[config.mk]
export PLATFORM = asap7
export DESIGN_NAME = branch_resolve_unit
export DESIGN_NICKNAME = d
export VERILOG_FILES = /design/src/rtl/branch_resolve_unit.sv
export SDC_FILE = /design/constraint.sdc
export NUM_CORES = 1
export LEC_CHECK = 0
export BUFFER_PORTS_ARGS = -buffer_cell BUFx4_ASAP7_75t_R
export CAP_MARGIN = 15
export CORE_UTILIZATION = 55
export CORNER = TC
export CTS_CLUSTER_DIAMETER = 25
export CTS_CLUSTER_SIZE = 40
export DETAILED_ROUTE_END_ITERATION = 10
export PLACE_DENSITY_LB_ADDON = 0.15
export SYNTH_ARGS = -nofsm -noshare
export SYNTH_HDL_FRONTEND = slang
export SYNTH_SLANG_ARGS = --single-unit
[constraint.sdc]
# times in ps, capacitances in fF
create_clock -name clk -period 690 [get_ports clk]
set_input_delay 69 -clock clk [delete_from_list [all_inputs] [get_ports clk]]
set_output_delay 69 -clock clk [all_outputs]
set_load 2 [all_outputs]
[src/rtl/branch_resolve_unit.sv]
// -----------------------------------------------------------------------------
// branch_resolve_unit
//
// EX-stage partner of the branch target buffer. The BTB answer given in IF
// (hit, br, predicted PC) travels with its fetch through a two-entry shadow
// pipeline (IF/ID, ID/EX). In EX the prediction is compared with the real
// branch outcome. The unit then drives the BTB write port, a front-end
// redirect on a misprediction, and two saturating performance counters.
//
// Ports:
//   clk, rst                  clock, asynchronous active-high reset
//   stall_id / flush_id       hold / invalidate the IF/ID metadata entry
//   stall_ex / flush_ex       hold / invalidate the ID/EX metadata entry
//                             (stall_ex also suppresses all EX outputs)
//   if_pc, if_btb_hit,
//   if_btb_br, if_pc_pred     BTB query result for the instruction in IF
//   ex_is_br, ex_taken,
//   ex_target                 resolved branch information in EX
//   btb_update, btb_br,
//   btb_update_pc,
//   btb_update_data           BTB write port (combinational in EX)
//   redirect, redirect_pc     mispredict redirect (combinational in EX)
//   br_count, miss_count      saturating branch / mispredict counters
// -----------------------------------------------------------------------------
module branch_resolve_unit #(
    parameter int CNT_W = 32
) (
    input  logic             clk,
    input  logic             rst,
    input  logic             stall_id,
    input  logic             stall_ex,
    input  logic             flush_id,
    input  logic             flush_ex,
    input  logic [31:0]      if_pc,
    input  logic             if_btb_hit,
    input  logic             if_btb_br,
    input  logic [31:0]      if_pc_pred,
    input  logic             ex_is_br,
    input  logic             ex_taken,
    input  logic [31:0]      ex_target,
    output logic             btb_update,
    output logic             btb_br,
    output logic [31:0]      btb_update_pc,
    output logic [31:0]      btb_update_data,
    output logic             redirect,
    output logic [31:0]      redirect_pc,
    output logic [CNT_W-1:0] br_count,
    output logic [CNT_W-1:0] miss_count
);

    // Saturating increment: the counters stick at all-ones and never wrap.
    function automatic logic [CNT_W-1:0] sat_inc(input logic [CNT_W-1:0] val);
        logic [CNT_W-1:0] res;
        if (val == {CNT_W{1'b1}}) begin
            res = val;
        end else begin
            res = val + CNT_W'(1);
        end
        return res;
    endfunction

    // IF/ID metadata entry
    logic        ifid_v_r;
    logic [31:0] ifid_pc_r;
    logic        ifid_hit_r;
    logic        ifid_br_r;
    logic [31:0] ifid_pred_r;

    // ID/EX metadata entry
    logic        idex_v_r;
    logic [31:0] idex_pc_r;
    logic        idex_hit_r;
    logic        idex_br_r;
    logic [31:0] idex_pred_r;

    // EX evaluation
    logic        act_s;
    logic        pred_taken_s;
    logic        actual_taken_s;
    logic        mispredict_s;
    logic [31:0] fallthru_s;
    logic [31:0] fix_pc_s;

    // Performance counters
    logic [CNT_W-1:0] br_cnt_r;
    logic [CNT_W-1:0] miss_cnt_r;

    // IF/ID register: flush (external or self on redirect) beats stall.
    always_ff @(posedge clk or posedge rst) begin
        if (rst) begin
            ifid_v_r    <= 1'b0;
            ifid_pc_r   <= 32'd0;
            ifid_hit_r  <= 1'b0;
            ifid_br_r   <= 1'b0;
            ifid_pred_r <= 32'd0;
        end else if (flush_id || redirect) begin
            ifid_v_r    <= 1'b0;
        end else if (stall_id) begin
            ifid_v_r    <= ifid_v_r;
        end else begin
            ifid_v_r    <= 1'b1;
            ifid_pc_r   <= if_pc;
            ifid_hit_r  <= if_btb_hit;
            ifid_br_r   <= if_btb_br;
            ifid_pred_r <= if_pc_pred;
        end
    end

    // ID/EX register: flush beats stall; a stalled ID hands EX a bubble.
    always_ff @(posedge clk or posedge rst) begin
        if (rst) begin
            idex_v_r    <= 1'b0;
            idex_pc_r   <= 32'd0;
            idex_hit_r  <= 1'b0;
            idex_br_r   <= 1'b0;
            idex_pred_r <= 32'd0;
        end else if (flush_ex || redirect) begin
            idex_v_r    <= 1'b0;
        end else if (stall_ex) begin
            idex_v_r    <= idex_v_r;
        end else if (stall_id) begin
            idex_v_r    <= 1'b0;
        end else begin
            idex_v_r    <= ifid_v_r;
            idex_pc_r   <= ifid_pc_r;
            idex_hit_r  <= ifid_hit_r;
            idex_br_r   <= ifid_br_r;
            idex_pred_r <= ifid_pred_r;
        end
    end

    // Compare prediction with outcome and drive BTB write and redirect.
    always_comb begin
        act_s          = idex_v_r & ~stall_ex;
        pred_taken_s   = idex_hit_r & idex_br_r;
        actual_taken_s = ex_is_br & ex_taken;
        fallthru_s     = idex_pc_r + 32'd4;

        // A non-branch that the BTB calls taken is a stale or aliased entry.
        if (ex_is_br) begin
            mispredict_s = (ex_taken != pred_taken_s) |
                           (ex_taken & pred_taken_s & (ex_target != idex_pred_r));
        end else begin
            mispredict_s = pred_taken_s;
        end

        // The corrected fetch PC is also the data written back to the BTB.
        if (actual_taken_s) begin
            fix_pc_s = ex_target;
        end else begin
            fix_pc_s = fallthru_s;
        end

        redirect        = 1'b0;
        redirect_pc     = 32'd0;
        btb_update      = 1'b0;
        btb_br          = 1'b0;
        btb_update_pc   = 32'd0;
        btb_update_data = 32'd0;

        if (act_s) begin
            redirect   = mispredict_s;
            // Branches missing the BTB allocate; correct hits never rewrite.
            btb_update = mispredict_s | (ex_is_br & ~idex_hit_r);
        end else begin
            redirect   = 1'b0;
            btb_update = 1'b0;
        end

        if (redirect) begin
            redirect_pc = fix_pc_s;
        end else begin
            redirect_pc = 32'd0;
        end

        if (btb_update) begin
            btb_br          = actual_taken_s;
            btb_update_pc   = idex_pc_r;
            btb_update_data = fix_pc_s;
        end else begin
            btb_br          = 1'b0;
            btb_update_pc   = 32'd0;
            btb_update_data = 32'd0;
        end
    end

    // Saturating branch and mispredict counters.
    always_ff @(posedge clk or posedge rst) begin
        if (rst) begin
            br_cnt_r   <= {CNT_W{1'b0}};
            miss_cnt_r <= {CNT_W{1'b0}};
        end else begin
            if (act_s && ex_is_br) begin
                br_cnt_r <= sat_inc(br_cnt_r);
            end else begin
                br_cnt_r <= br_cnt_r;
            end
            if (redirect) begin
                miss_cnt_r <= sat_inc(miss_cnt_r);
            end else begin
                miss_cnt_r <= miss_cnt_r;
            end
        end
    end

    assign br_count   = br_cnt_r;
    assign miss_count = miss_cnt_r;

endmodule
== Word-level counts from Yosys, hierarchy flattened ==
Index checks and enable logic that the tools add are counted.

* Bits in registers: 198
* Output and inout bits: 163
* Word-level logic and storage cells: 56

* Add/subtract/negate cells: 3
* Equal/unequal tests: 6
* Multiplexer cells: 13
* Bitwise gates (word level): 15
* Reductions and logical operators: 7

{| class="wikitable"
|+ Operators with widths
! operator !! count
|-
| 32-bit 2-to-1 mux || 4
|-
| 32-bit by 1-bit adder with 32-bit output (second input constant) || 2
|-
| 32-bit == test (second input constant) || 2
|-
| 32-bit by 3-bit adder with 32-bit output (second input constant) || 1
|-
| 32-bit inequality test || 1
|-
| 1-bit 2-to-1 mux || 9
|-
| 1-bit NOT || 7
|-
| 1-bit bitwise AND || 6
|-
| 2-bit AND reduction || 3
|-
| 2-bit by 1-bit inequality test with 1-bit output (second input constant) || 2
|-
| 3-bit AND reduction || 1
|-
| 1-bit logical OR || 2
|-
| 1-bit OR || 2
|-
| 1-bit logical AND || 1
|-
| 1-bit inequality test || 1
|}

== Depth between registers and ports, before layout ==
Gate-level depths: netlist of the first run.

* Depth after elaboration: 9
* Mapped depth: 12
* Gate-level depth less buffers: 9

== Worst setup path after synthesis of the first run ==
OpenSTA, ideal clock, no wires.

* Path type: register to output
* Start: register idex_pc_r[5]
* End: output port btb_update_data[29]
* Data arrival time: 382.2 ps
* Data required time: 621.0 ps
* Setup slack: 238.8 ps
* Stages on the path, launching flop included: 10
* Cell sequence: DFFASRHQNx1 OR5x1 BUFx3 OR4x1 BUFx3 OR3x2 OR3x1 OR2x2 XOR2x2 OA211x2

* Cells in the longest elaborated chain, start to end: 3

{| class="wikitable"
|+ Ends and longest elaborated chain
! item !! line !! text
|-
| start, declared || 71 || <nowiki>logic [31:0] idex_pc_r;</nowiki>
|-
| start signal, assigned || 125 || <nowiki>idex_pc_r <= ifid_pc_r;</nowiki>
|-
| 32-bit by 3-bit adder with 32-bit output || 137 || <nowiki>fallthru_s = idex_pc_r + 32'd4;</nowiki>
|-
| 32-bit 2-to-1 mux || 148 || <nowiki>if (actual_taken_s) begin</nowiki>
|-
| 32-bit 2-to-1 mux || 176 || <nowiki>if (btb_update) begin</nowiki>
|-
| end, declared || 44 || <nowiki>output logic [31:0] btb_update_data,</nowiki>
|}

Every way passes these cells.

== Worst setup path in the final report of the first run ==
* Start: register idex_pred_r[14]
* End: output port btb_update_data[0]

* Cells in the longest elaborated chain, start to end: 7

{| class="wikitable"
|+ Ends and longest elaborated chain
! item !! line !! text
|-
| start, declared || 74 || <nowiki>logic [31:0] idex_pred_r;</nowiki>
|-
| start signal, assigned || 128 || <nowiki>idex_pred_r <= ifid_pred_r;</nowiki>
|-
| 32-bit inequality test || 142 || <nowiki>(ex_taken & pred_taken_s & (ex_target != idex_pred_r));</nowiki>
|-
| 1-bit bitwise AND || 142 ||
|-
| 1-bit OR || 141 || <nowiki>mispredict_s = (ex_taken != pred_taken_s) |</nowiki>
|-
| 1-bit 2-to-1 mux || 140 || <nowiki>if (ex_is_br) begin</nowiki>
|-
| 1-bit OR || 164 || <nowiki>btb_update = mispredict_s | (ex_is_br & ~idex_hit_r);</nowiki>
|-
| 1-bit 2-to-1 mux || 161 || <nowiki>if (act_s) begin</nowiki>
|-
| 32-bit 2-to-1 mux || 176 ||
|}

Every way passes these cells.

==> out/qor.csv, run 1 <==
stage;metric;value;unit
outcome;status;finished, final reports clean;
global_route;grt_pass1_vias;10200;
clock_tree;clk_latency;89;ps
placed_design;detailedPlace.worstSlack;95.3;ps
drt;vias_per_cell;6.97;
logic_synthesis;ys_ff_latch;198;
final_layout;layout-drive-gt1-share;41.3;%
final_layout;n_fill_cell;1516;
logic_synthesis;ys_seq_area_share;47.7;%
logic_synthesis;syn_area;157;um2
final_layout;area_growth;26.4;%
critical_path;critical_path_required;621;ps
drt;dr.pass1.iters;4;
drt;route.vias.total;11200;
sta;slew_headroom;19.1;%
floorplanning;die-area;358;um2
floorplanning;io_pins;269;
clock_tree;cts_made_buffers;17;
drt;remaining_drc_errors;0;
power;fin_total_pwr;0.889;mW
floorplanning;rows;62;
sta;post-route-period-util;96.3;%
power;ir_worst_vdd;1910;uV
final_layout;diodes;0;
sta;fin_skew;7.37;ps
drt;wl;3590;um
clock_tree;clk_pin_slew;22;ps
power;leakage;173;nW
floorplanning;core_area;282;um2
critical_path;crit_path_start_kind;flop;
sta;finalWorstSetupSlack;25.3;ps
sta;setup_tns;0;ps
drt;ant_nets;0;
critical_path;critical_path_arrival;596;ps
sta;holdWs;7.56;ps
sta;fmax;1.50;GHz
placed_design;dp_hpwl;2760;um
global_route;grt_use_total;12.2;%
critical_path;worst-path-max-fanout;35;
sta;rsz0062_at_grt;no;
logic_synthesis;ys_warn_count;1;
sta;setup_viol;0;
clock_tree;htreeDepth;4;
critical_path;critical_path.cell_chain;XNOR2x2 > OR4x1 > OR5x1 > OR4x1 > NAND2x2 > INVx3 > AOI21x1 > INVx2 > OA211x2 > BUFx4;
placed_design;gp_congestion;0.594;
logic_synthesis;syn_avg_cell_area;0.152;um2
floorplanning;initial_core_util;55.8;%
floorplanning;die_h;18.9;um
logic_synthesis;netlist_instances;1034;
clock_tree;cts_setup_buffers;0;
floorplanning;die_w;18.9;um
power;pwr_density_cell;4470;nW/um2
critical_path;path_common_cell;OR4x1;
sta;timing.final.crit_period;665;ps
placed_design;io_buffers;268;
critical_path;endpoint_kind;output pin;
final_layout;nets;1579;
clock_tree;clock_path_buffers;2;
critical_path;r2r_slack;163;ps
sta;tightest_slew;259;ps
sta;slew_violations;0;
worst_hold_path;hp-class;in2reg;
drt;routedWlPerCell;2.23;um
critical_path;crit_type;reg2out;
sta;hold_viol;0;
flow_run;cap_violations;0;
global_route;grt_max_degree;101;
global_route;grt_first_pass_wirelength;5580;um
global_route;grt_overflow;0;
clock_tree;cts-root-buf;BUFx4;
critical_path;crit_slowest_cell;OA211x2;
drt;drt_first_iter_violations;358;
logic_synthesis;yosysUniqueCellTypes;34;
clock_tree;cts_sinks;198;
critical_path;max_stage_delay;70;ps
clock_tree;cts_tree;done;
final_layout;post-route-util;70.6;%
## logic make-up after synthesis
| group | share of synthesized area [%] |
|---|---|
| flops | 47.7 |
| other cells | 0.0278 |
| xor+xnor | 8.32 |
| compound gates | 16.4 |
| buf+inv | 5.47 |
| simple gates | 22.1 |
## path summary, 6_finish.rpt
check	start	end	depth (start not counted)
setup / recovery	idex_pred_r[14]	btb_update_data[0]	10
hold / removal	if_pc[7]	ifid_pc_r[7]	2
setup reg to reg	idex_pred_r[14]	ifid_pc_r[8]	9
hold reg to reg	ifid_pc_r[6]	idex_pc_r[6]	1
max in group asynchronous	rst	ifid_pc_r[6]	3
min in group asynchronous	rst	miss_count[21]	2
## timing repair
action                                  4_1_cts  5_1_grt
hold endpoints to repair                      2        1
endpoints found under the setup margin        0       15
hold buffers                                  2        1
resized for setup                             0        1
## registers in the layout (all words and copies together) (netlist names)
signal and flops:
br_count 32, idex_pc_r 32, idex_pred_r 32, ifid_pc_r 32, ifid_pred_r 32, miss_count 32
idex_br_r 1, idex_hit_r 1, idex_v_r 1, ifid_br_r 1, ifid_hit_r 1, ifid_v_r 1
## cell type report
class | count | area [um2] | area share, %
multi-input combinational | 697 | 73.8 | 37.1
tie | 198 | 8.66 | 4.35
timing repair buffer | 281 | 28.7 | 14.4
clock inverter | 10 | 1.50 | 0.755
sequential | 198 | 75.1 | 37.7
tap | 124 | 3.62 | 1.82
inverter | 80 | 3.59 | 1.80
clock buffer | 22 | 4.07 | 2.04
## through the flow
step / cells / cell area [um2]
after floorplan: 1231 / 166
after global placement: 1575 / 193
after detailed placement: 1575 / 193
after CTS: 1609 / 199
after global routing: 1610 / 199
final: 1610 / 199
## cells in the final DEF, fill, tap and decap left out, drive strengths merged, types with 19 or more instances in the layout
cell / synthesis / final
AND2: 115 / 115
NAND2: 79 / 79
AOI21: 73 / 73
BUF: 58 / 303
OAI21: 23 / 23
OR3: 28 / 28
NOR2: 54 / 54
AND3: 35 / 35
AO21: 27 / 27
XNOR2: 68 / 68
TIEHI: 1 / 198
OR4: 27 / 27
OA211: 27 / 27
DFFASRHQN: 198 / 198
OR2: 19 / 19
INV: 80 / 88
OA21: 70 / 70
## synth_stat cells
| cell type | count | area [um2] |
|---|---|---|
| DFFASRHQNx1 | 198 | 75.1 |
| AND2x2 | 115 | 10.1 |
| INVx1 | 78 | 3.41 |
| NAND2x1 | 78 | 6.82 |
| AOI21x1 | 73 | 8.51 |
| OA21x2 | 70 | 7.14 |
| NOR2x1 | 53 | 4.64 |
| XNOR2x2 | 49 | 7.86 |
| AND3x1 | 35 | 3.06 |
| BUFx2 | 35 | 2.55 |
| AO21x1 | 27 | 2.36 |
| OA211x2 | 27 | 3.15 |
| OR3x1 | 27 | 2.36 |
| OR4x1 | 27 | 2.76 |
| OAI21x1 | 23 | 2.68 |
| OR2x2 | 19 | 1.66 |
| XNOR2x1 | 19 | 3.32 |
| OR5x1 | 15 | 1.75 |
| XOR2x2 | 12 | 1.92 |
| AND4x1 | 11 | 1.12 |
| BUFx4f | 10 | 1.17 |
| BUFx3 | 9 | 0.787 |
| AOI211x1 | 4 | 0.700 |
| BUFx6f | 4 | 0.583 |
| OAI22x1 | 4 | 0.583 |
| AO22x1 | 3 | 0.394 |
| INVx2 | 2 | 0.117 |
| AND5x1 | 1 | 0.117 |
| AO221x1 | 1 | 0.146 |
| NAND2x2 | 1 | 0.146 |
| NOR2x2 | 1 | 0.146 |
| OA31x2 | 1 | 0.219 |
| OR3x2 | 1 | 0.102 |
| TIEHIx1 | 1 | 0.0437 |
## power breakdown
| part | total [mW] | internal [mW] | switching (mW) |
|---|---|---|---|
| Clock | 0.261 | 0.129 | 0.131 |
| Sequential | 0.402 | 0.349 | 0.0528 |
| Combinational | 0.226 | 0.125 | 0.101 |
## routing by layer
layer  wire length (um)  track usage (%)
M5                  202             4.81
M6                    0                0
M2                 1310             29.3
M4                  370             3.63
M7                    0                0
M3                 1710             23.0
## worst max-delay path: cells and delay by family (launching register included)
kind,cells,cell delay [ps]
and+or+nand+nor,4,166
AOI/OAI and AO/OA,2,100
DFF,1,70
buffers and inverters,3,112
xor gates and xnor gates,1,41
Note: power is estimated with default switching activity, not from simulation.
==> run 2: changes to the inputs <==
GPL_TIMING_DRIVEN = 0   (was default)
MAX_ROUTING_LAYER = M5   (was default)
==> run 2 against run 1 <==
Against the previous run: clock-buffer cell count fell by 3; largest cell class unchanged; critical path type unchanged; critical endpoint is now btb_update_data[29]; setup slack better by 38 ps; first-iteration DRC count shrank 34%; fmax increased by 6.0%.
==> out/qor.csv, run 2 (synthesis gave the netlist of run 1 again) <==
stage;metric;value;unit;change
sta;tightest_slew;109;ps;-149 ps
final_layout;seqCellArea;75.1;um2;unchanged
global_route;grt_max_degree;61;;-40%
sta;slew_headroom;65.8;%;+47 points
power;fin_total_pwr;0.905;mW;+1.8%
clock_tree;cts_sinks;198;;unchanged
sta;post-route-period-util;90.9;%;-5.4 points
sta;slew_violations;0;;unchanged
clock_tree;clk_latency;89;ps;about the same
critical_path;critical_path_required;621;ps;about the same
clock_tree;cts_made_buffers;17;;unchanged
outcome;status;finished, final reports clean;;
placed_design;gp_congestion;0.680;;+14%
placed_design;io_buffers;267;;-0.37%
drt;route.vias.total;11500;;+2.5%
power;leakage;181;nW;+5.1%
clock_tree;clk_pin_slew;20;ps;-2 ps
critical_path;crit_type;reg2out;;
clock_tree;cts_resized;0;;unchanged
placed_design;dp_hpwl;3050;um;+11%
power;pwr_density_cell;4410;nW/um2;-1.2%
clock_tree;cts_tree;done;;
drt;drt_first_iter_violations;237;;-34%
critical_path;critical_path_arrival;558;ps;-38 ps
sta;hold_viol;0;;unchanged
power;swShare;32.8;%;+0.77 points
final_layout;multiInputGateArea;73.7;um2;about the same
power;power.share.clock;29.7;%;+0.4 points
floorplanning;io_pins;269;;unchanged
final_layout;n_fill_cell;1516;;unchanged
global_route;grt_first_pass_wirelength;5930;um;+6.2%
critical_path;endpoint_kind;output pin;;
power;p_switching;0.297;mW;+4.3%
clock_tree;clock_path_buffers;2;;unchanged
final_layout;layout-drive-gt1-share;43.2;%;+1.9 points
floorplanning;core_area;282;um2;unchanged
floorplanning;initial_core_util;55.8;%;unchanged
final_layout;area_growth;30.3;%;
floorplanning;die-area;358;um2;unchanged
placed_design;place_area;198;um2;+2.6%
power;pwr-share-comb;26.1;%;+0.7 points
sta;fmax;1.59;GHz;+6.0%
final_layout;post-route-util;72.7;%;+2.2 points
drt;vias_per_cell;6.92;;-0.71%
clock_tree;cts_setup_buffers;0;;unchanged
power;ir_worst_vdd;2520;uV;+32%
floorplanning;die_w;18.9;um;unchanged
final_layout;final_common_cell;BUFx4;;
global_route;grt_pass1_vias;10900;;+6.6%
global_route;grt_overflow;0;;unchanged
clock_tree;htreeDepth;4;;unchanged
power;power_frac_seq;44.2;%;-1.0 points
sta;finalWorstSetupSlack;62.8;ps;+37.5 ps
critical_path;crit_path_start_kind;flop;;
drt;remaining_drc_errors;0;;unchanged
final_layout;diodes;0;;unchanged
drt;ant_nets;0;;unchanged
final_layout;layout_common_cells;BUFx4 (268), DFFASRHQNx1 (198), TIEHIx1 (198);;
final_layout;nets;1631;;+3.3%
drt;wl;3790;um;+5.5%
drt;routedWlPerCell;2.28;um;+2.2%
power;intPower;0.608;mW;+0.68%
floorplanning;die_h;18.9;um;unchanged
worst_hold_path;hp-class;in2reg;;
sta;rsz0062_at_grt;no;;
global_route;grt_use_total;17.1;%;+4.9 points
final_layout;final_area;205;um2;+3.1%
flow_run;cap_violations;0;;unchanged
sta;fin_skew;7.29;ps;-0.0887 ps
sta;setup_viol;0;;unchanged
clock_tree;cts-root-buf;BUFx4;;
drt;dr.pass1.iters;4;;unchanged
placed_design;detailedPlace.worstSlack;136;ps;+40.7 ps
sta;timing.final.crit_period;627;ps;-37.5 ps
floorplanning;rows;62;;unchanged
critical_path;worst-path-max-fanout;10;;-71%
==> run 2: cell count changes in the layout (fill, tap and decap cells not counted), sizes merged <==
| cell | previous run | this run |
|---|---|---|
| BUF | 303 | 352 |
| CKINVDC | 2 | 6 |
| INV | 88 | 87 |
==> run 2: through the flow <==
stage	hold WS [ps]	instances	setup TNS, ps
after floorplan	56.4	1231	0
after global placement	58.6	1622	-15783
after detailed placement	59.3	1625	0
after CTS	1.49	1660	0
after global routing	0.501	1662	0
final	7.87	1662	0
==> run 2: worst paths after layout <==
check | from | to | slack [ps] | depth (start not counted)
setup / recovery | idex_pred_r[14] | btb_update_data[29] | 63 | 11
hold / removal | if_pc_pred[25] | ifid_pred_r[25] | 8 | 2
setup reg to reg | idex_pred_r[14] | idex_pred_r[22] | 249 | 10
hold reg to reg | ifid_pc_r[27] | idex_pc_r[27] | 54 | 1
max in group asynchronous | rst | ifid_pred_r[26] | 526 | 5
min in group asynchronous | rst | miss_count[20] | 18 | 3
==> run 2: final cells by class <==
cell class / instances / area share (%)
clock buffer: 19 / 1.84
multi-input combinational: 697 / 35.9
clock inverter: 13 / 1.32
tie: 198 / 4.22
timing repair buffer: 275 / 14.1
inverter: 80 / 1.74
buffer: 58 / 2.48
sequential: 198 / 36.6
tap: 124 / 1.76
==> run 2: power by group through the flow <==
stage               combinational, mW  clock [mW]  sequential [mW]
floorplan                       0.181           0            0.402
global placement                0.228           0            0.412
detailed placement              0.234           0            0.408
CTS                             0.235       0.271            0.400
global route                    0.247       0.281            0.403
finish                          0.236       0.269            0.400
==> run 2: critical path: stages, from the launching register on <==
cell	delay, ps
DFFASRHQNx1	68
XNOR2x2	41
OR4x1	36
OR5x1	53
OR4x1	53
NAND2x2	32
INVx2	15
AOI21x1	35
INVx2	28
BUFx3	33
OA211x2	40
BUFx4	28
==> run 2: timing repair <==
item / in CTS / in global routing
hold endpoints to repair: 8 / 2
hold buffers: 3 / 2
setup endpoints to repair: 0 / 0
==> run 2: per-layer routing <==
layer	routed length (um)	vias to the layer above	track usage, %
M7	0	-	-
M6	0	0	-
M5	232	0	5.54
M4	411	204	3.39
M3	1810	828	25.2
M2	1340	6285	30.8
M1	-	4189	-
==> run 3: changes to the inputs <==
SLEW_MARGIN = 20   (was default)
clock period = 620 ps   (was 690 ps; I/O delays follow)
==> run 3 against run 2 <==
Against the previous run: largest cell class unchanged; register-to-register slack lost 72 ps; final cell count grew 4.1%; combinational power grew 15%; first-iteration DRC count grew 22%; sequential share of layout area shrank 0.76 points; cell area grew 2.1%; global-route usage is essentially flat; critical path depth is the same; clock power grew 11%; clock skew is essentially flat; largest power group unchanged.
==> out/qor.csv, run 3 (synthesis gave the netlist of run 1 again) <==
stage;metric;value;unit;change
final_layout;area_growth;33.0;%;
floorplanning;die_w;18.9;um;unchanged
clock_tree;htreeDepth;4;;unchanged
sta;timing.final.crit_period;596;ps;
drt;drt_first_iter_violations;290;;+22%
final_layout;layout_common_cells;BUFx4 (268), DFFASRHQNx1 (198), TIEHIx1 (198);;
final_layout;final_area;210;um2;+2.1%
sta;fmax;1.68;GHz;
outcome;status;finished, final reports clean;;
placed_design;dpl.cell_count;1626;;+0.062%
clock_tree;cts_made_buffers;17;;unchanged
drt;remaining_drc_errors;0;;unchanged
global_route;grt_pass1_vias;10900;;+0.59%
sta;slew_violations;0;;unchanged
critical_path;crit_slowest_cell;DFFASRHQNx1;;
placed_design;gp_congestion;0.680;;unchanged
drt;vias_per_cell;6.90;;-0.32%
global_route;grt_first_pass_wirelength;5940;um;+0.22%
critical_path;critical_path_required;558;ps;-63 ps
floorplanning;die-area;358;um2;unchanged
flow_run;cap_violations;0;;unchanged
drt;dr_wl_m3;1910;um;+5.9%
final_layout;seqCellArea;75.1;um2;unchanged
global_route;grt_max_degree;48;;-21%
global_route;grt_use_total;17.1;%;about the same
sta;slew_headroom;68.8;%;+3.0 points
critical_path;critical_path_arrival;534;ps;-24 ps
sta;setup_viol;0;;unchanged
drt;wl_m2;1360;um;+1.5%
floorplanning;initial_core_util;55.8;%;unchanged
clock_tree;clock_path_buffers;2;;unchanged
worst_hold_path;hp-class;in2reg;;
clock_tree;clk_latency;89;ps;about the same
drt;route.vias.total;11900;;+3.8%
drt;highest_layer;M5;;
clock_tree;clk_pin_slew;19;ps;-2 ps
drt;routedWlPerCell;2.24;um;-1.9%
clock_tree;cts_sinks;198;;unchanged
critical_path;critical_path.cell_chain;XNOR2x2 > OR4x1 > OR5x1 > OR4x1 > NAND2x2 > INVx2 > AOI21x1 > INVx2 > BUFx3 > OA211x2 > BUFx4;;
sta;finalWorstSetupSlack;23.7;ps;-39.1 ps
critical_path;worst-path-max-fanout;10;;unchanged
final_layout;stdcell_count;1730;;+4.1%
final_layout;final_common_cell;BUFx4;;
sta;rsz0062_at_grt;no;;
critical_path;max_stage_delay;68;ps;about the same
power;fin_total_pwr;1.01;mW;+12%
placed_design;io_buffers;267;;unchanged
final_layout;nets;1699;;+4.2%
final_layout;n_fill_cell;1446;;-4.6%
power;leakage;187;nW;+2.8%
placed_design;dp_hpwl;3080;um;+0.83%
drt;dr.pass1.iters;4;;unchanged
clock_tree;cts_resized;0;;unchanged
sta;post-route-period-util;96.2;%;
sta;fin_skew;7.29;ps;+0.00466 ps
floorplanning;io_pins;269;;unchanged
sta;tightest_slew;99.9;ps;-9.49 ps
final_layout;post-route-util;74.3;%;+1.5 points
placed_design;place_area;199;um2;+0.10%
critical_path;crit_type;reg2out;;
placed_design;detailedPlace.worstSlack;81.2;ps;-54.9 ps
floorplanning;rows;62;;unchanged
critical_path;endpoint_kind;output pin;;
drt;wl_m4;403;um;-1.9%
critical_path;crit_path_start_kind;flop;;
clock_tree;cts-root-buf;BUFx4;;
clock_tree;cts_tree;done;;
power;pwr_density_cell;4840;nW/um2;+9.7%
drt;wl;3870;um;+2.2%
floorplanning;die_h;18.9;um;unchanged
global_route;grt_overflow;0;;unchanged
floorplanning;core_area;282;um2;unchanged
power;ir_worst_vdd;2300;uV;-8.5%
final_layout;multiInputGateArea;73.7;um2;unchanged
final_layout;diodes;0;;unchanged
final_layout;layout-drive-gt1-share;45.6;%;+2.4 points
drt;ant_nets;0;;unchanged
critical_path;r2r_slack;177;ps;-72 ps
sta;hold_viol;0;;unchanged
[run 3: critical path, delay by kind of cell, from the launching register on]
kind                      cells  cell delay (ps)
and+or+nand+nor               4              174
buffers and inverters         4               95
DFF                           1               68
AOI/OAI and AO/OA             2               62
xor gates and xnor gates      1               41
[run 3: per-stage QoR]
stage | setup TNS, ps | hold slack [ps]
global placement | -28257 | 58.6
detailed placement | 0 | 58.6
finish | 0 | 5.23
floorplan | 0 | 56.4
global route | 0 | 0.0441
CTS | 0 | 0.00362
[run 3: path summary, 6_finish.rpt]
path,startpoint,end,cells after the start
hold / removal,stall_ex,idex_v_r,3
setup reg to reg,idex_pred_r[14],ifid_pred_r[5],10
setup / recovery,idex_pred_r[14],btb_update_data[29],11
hold reg to reg,ifid_pc_r[25],idex_pc_r[25],1
max in group asynchronous,rst,ifid_pred_r[29],5
min in group asynchronous,rst,miss_count[22],3
[run 3: per-layer routing]
layer | GRT usage, % | up-vias
M7 | - | -
M6 | - | 0
M5 | 4.78 | 0
M4 | 2.95 | 194
M3 | 26.2 | 874
M2 | 30.7 | 6541
M1 | - | 4329
[run 3: timing repair]
action | CTS | global route
hold buffers | 33 | 37
setup buffers | 2 | 0
setup endpoints to repair | 8 | 0
endpoints found under the hold margin | 53 | 37
[run 3: final cells by class]
type	count	share of cell area, %
flip-flops and latches	198	35.8
multi-input cells	697	35.2
repair buffers	343	16.3
tie cells	198	4.13
plain buffers	58	2.43
clock buffers	20	1.90
well taps	124	1.73
inverters	80	1.71
clock inverters	12	0.828
[run 3: report_power, final]
group          switching [mW]  internal, mW
registers              0.0571         0.388
logic                   0.119         0.152
clock network           0.152         0.146
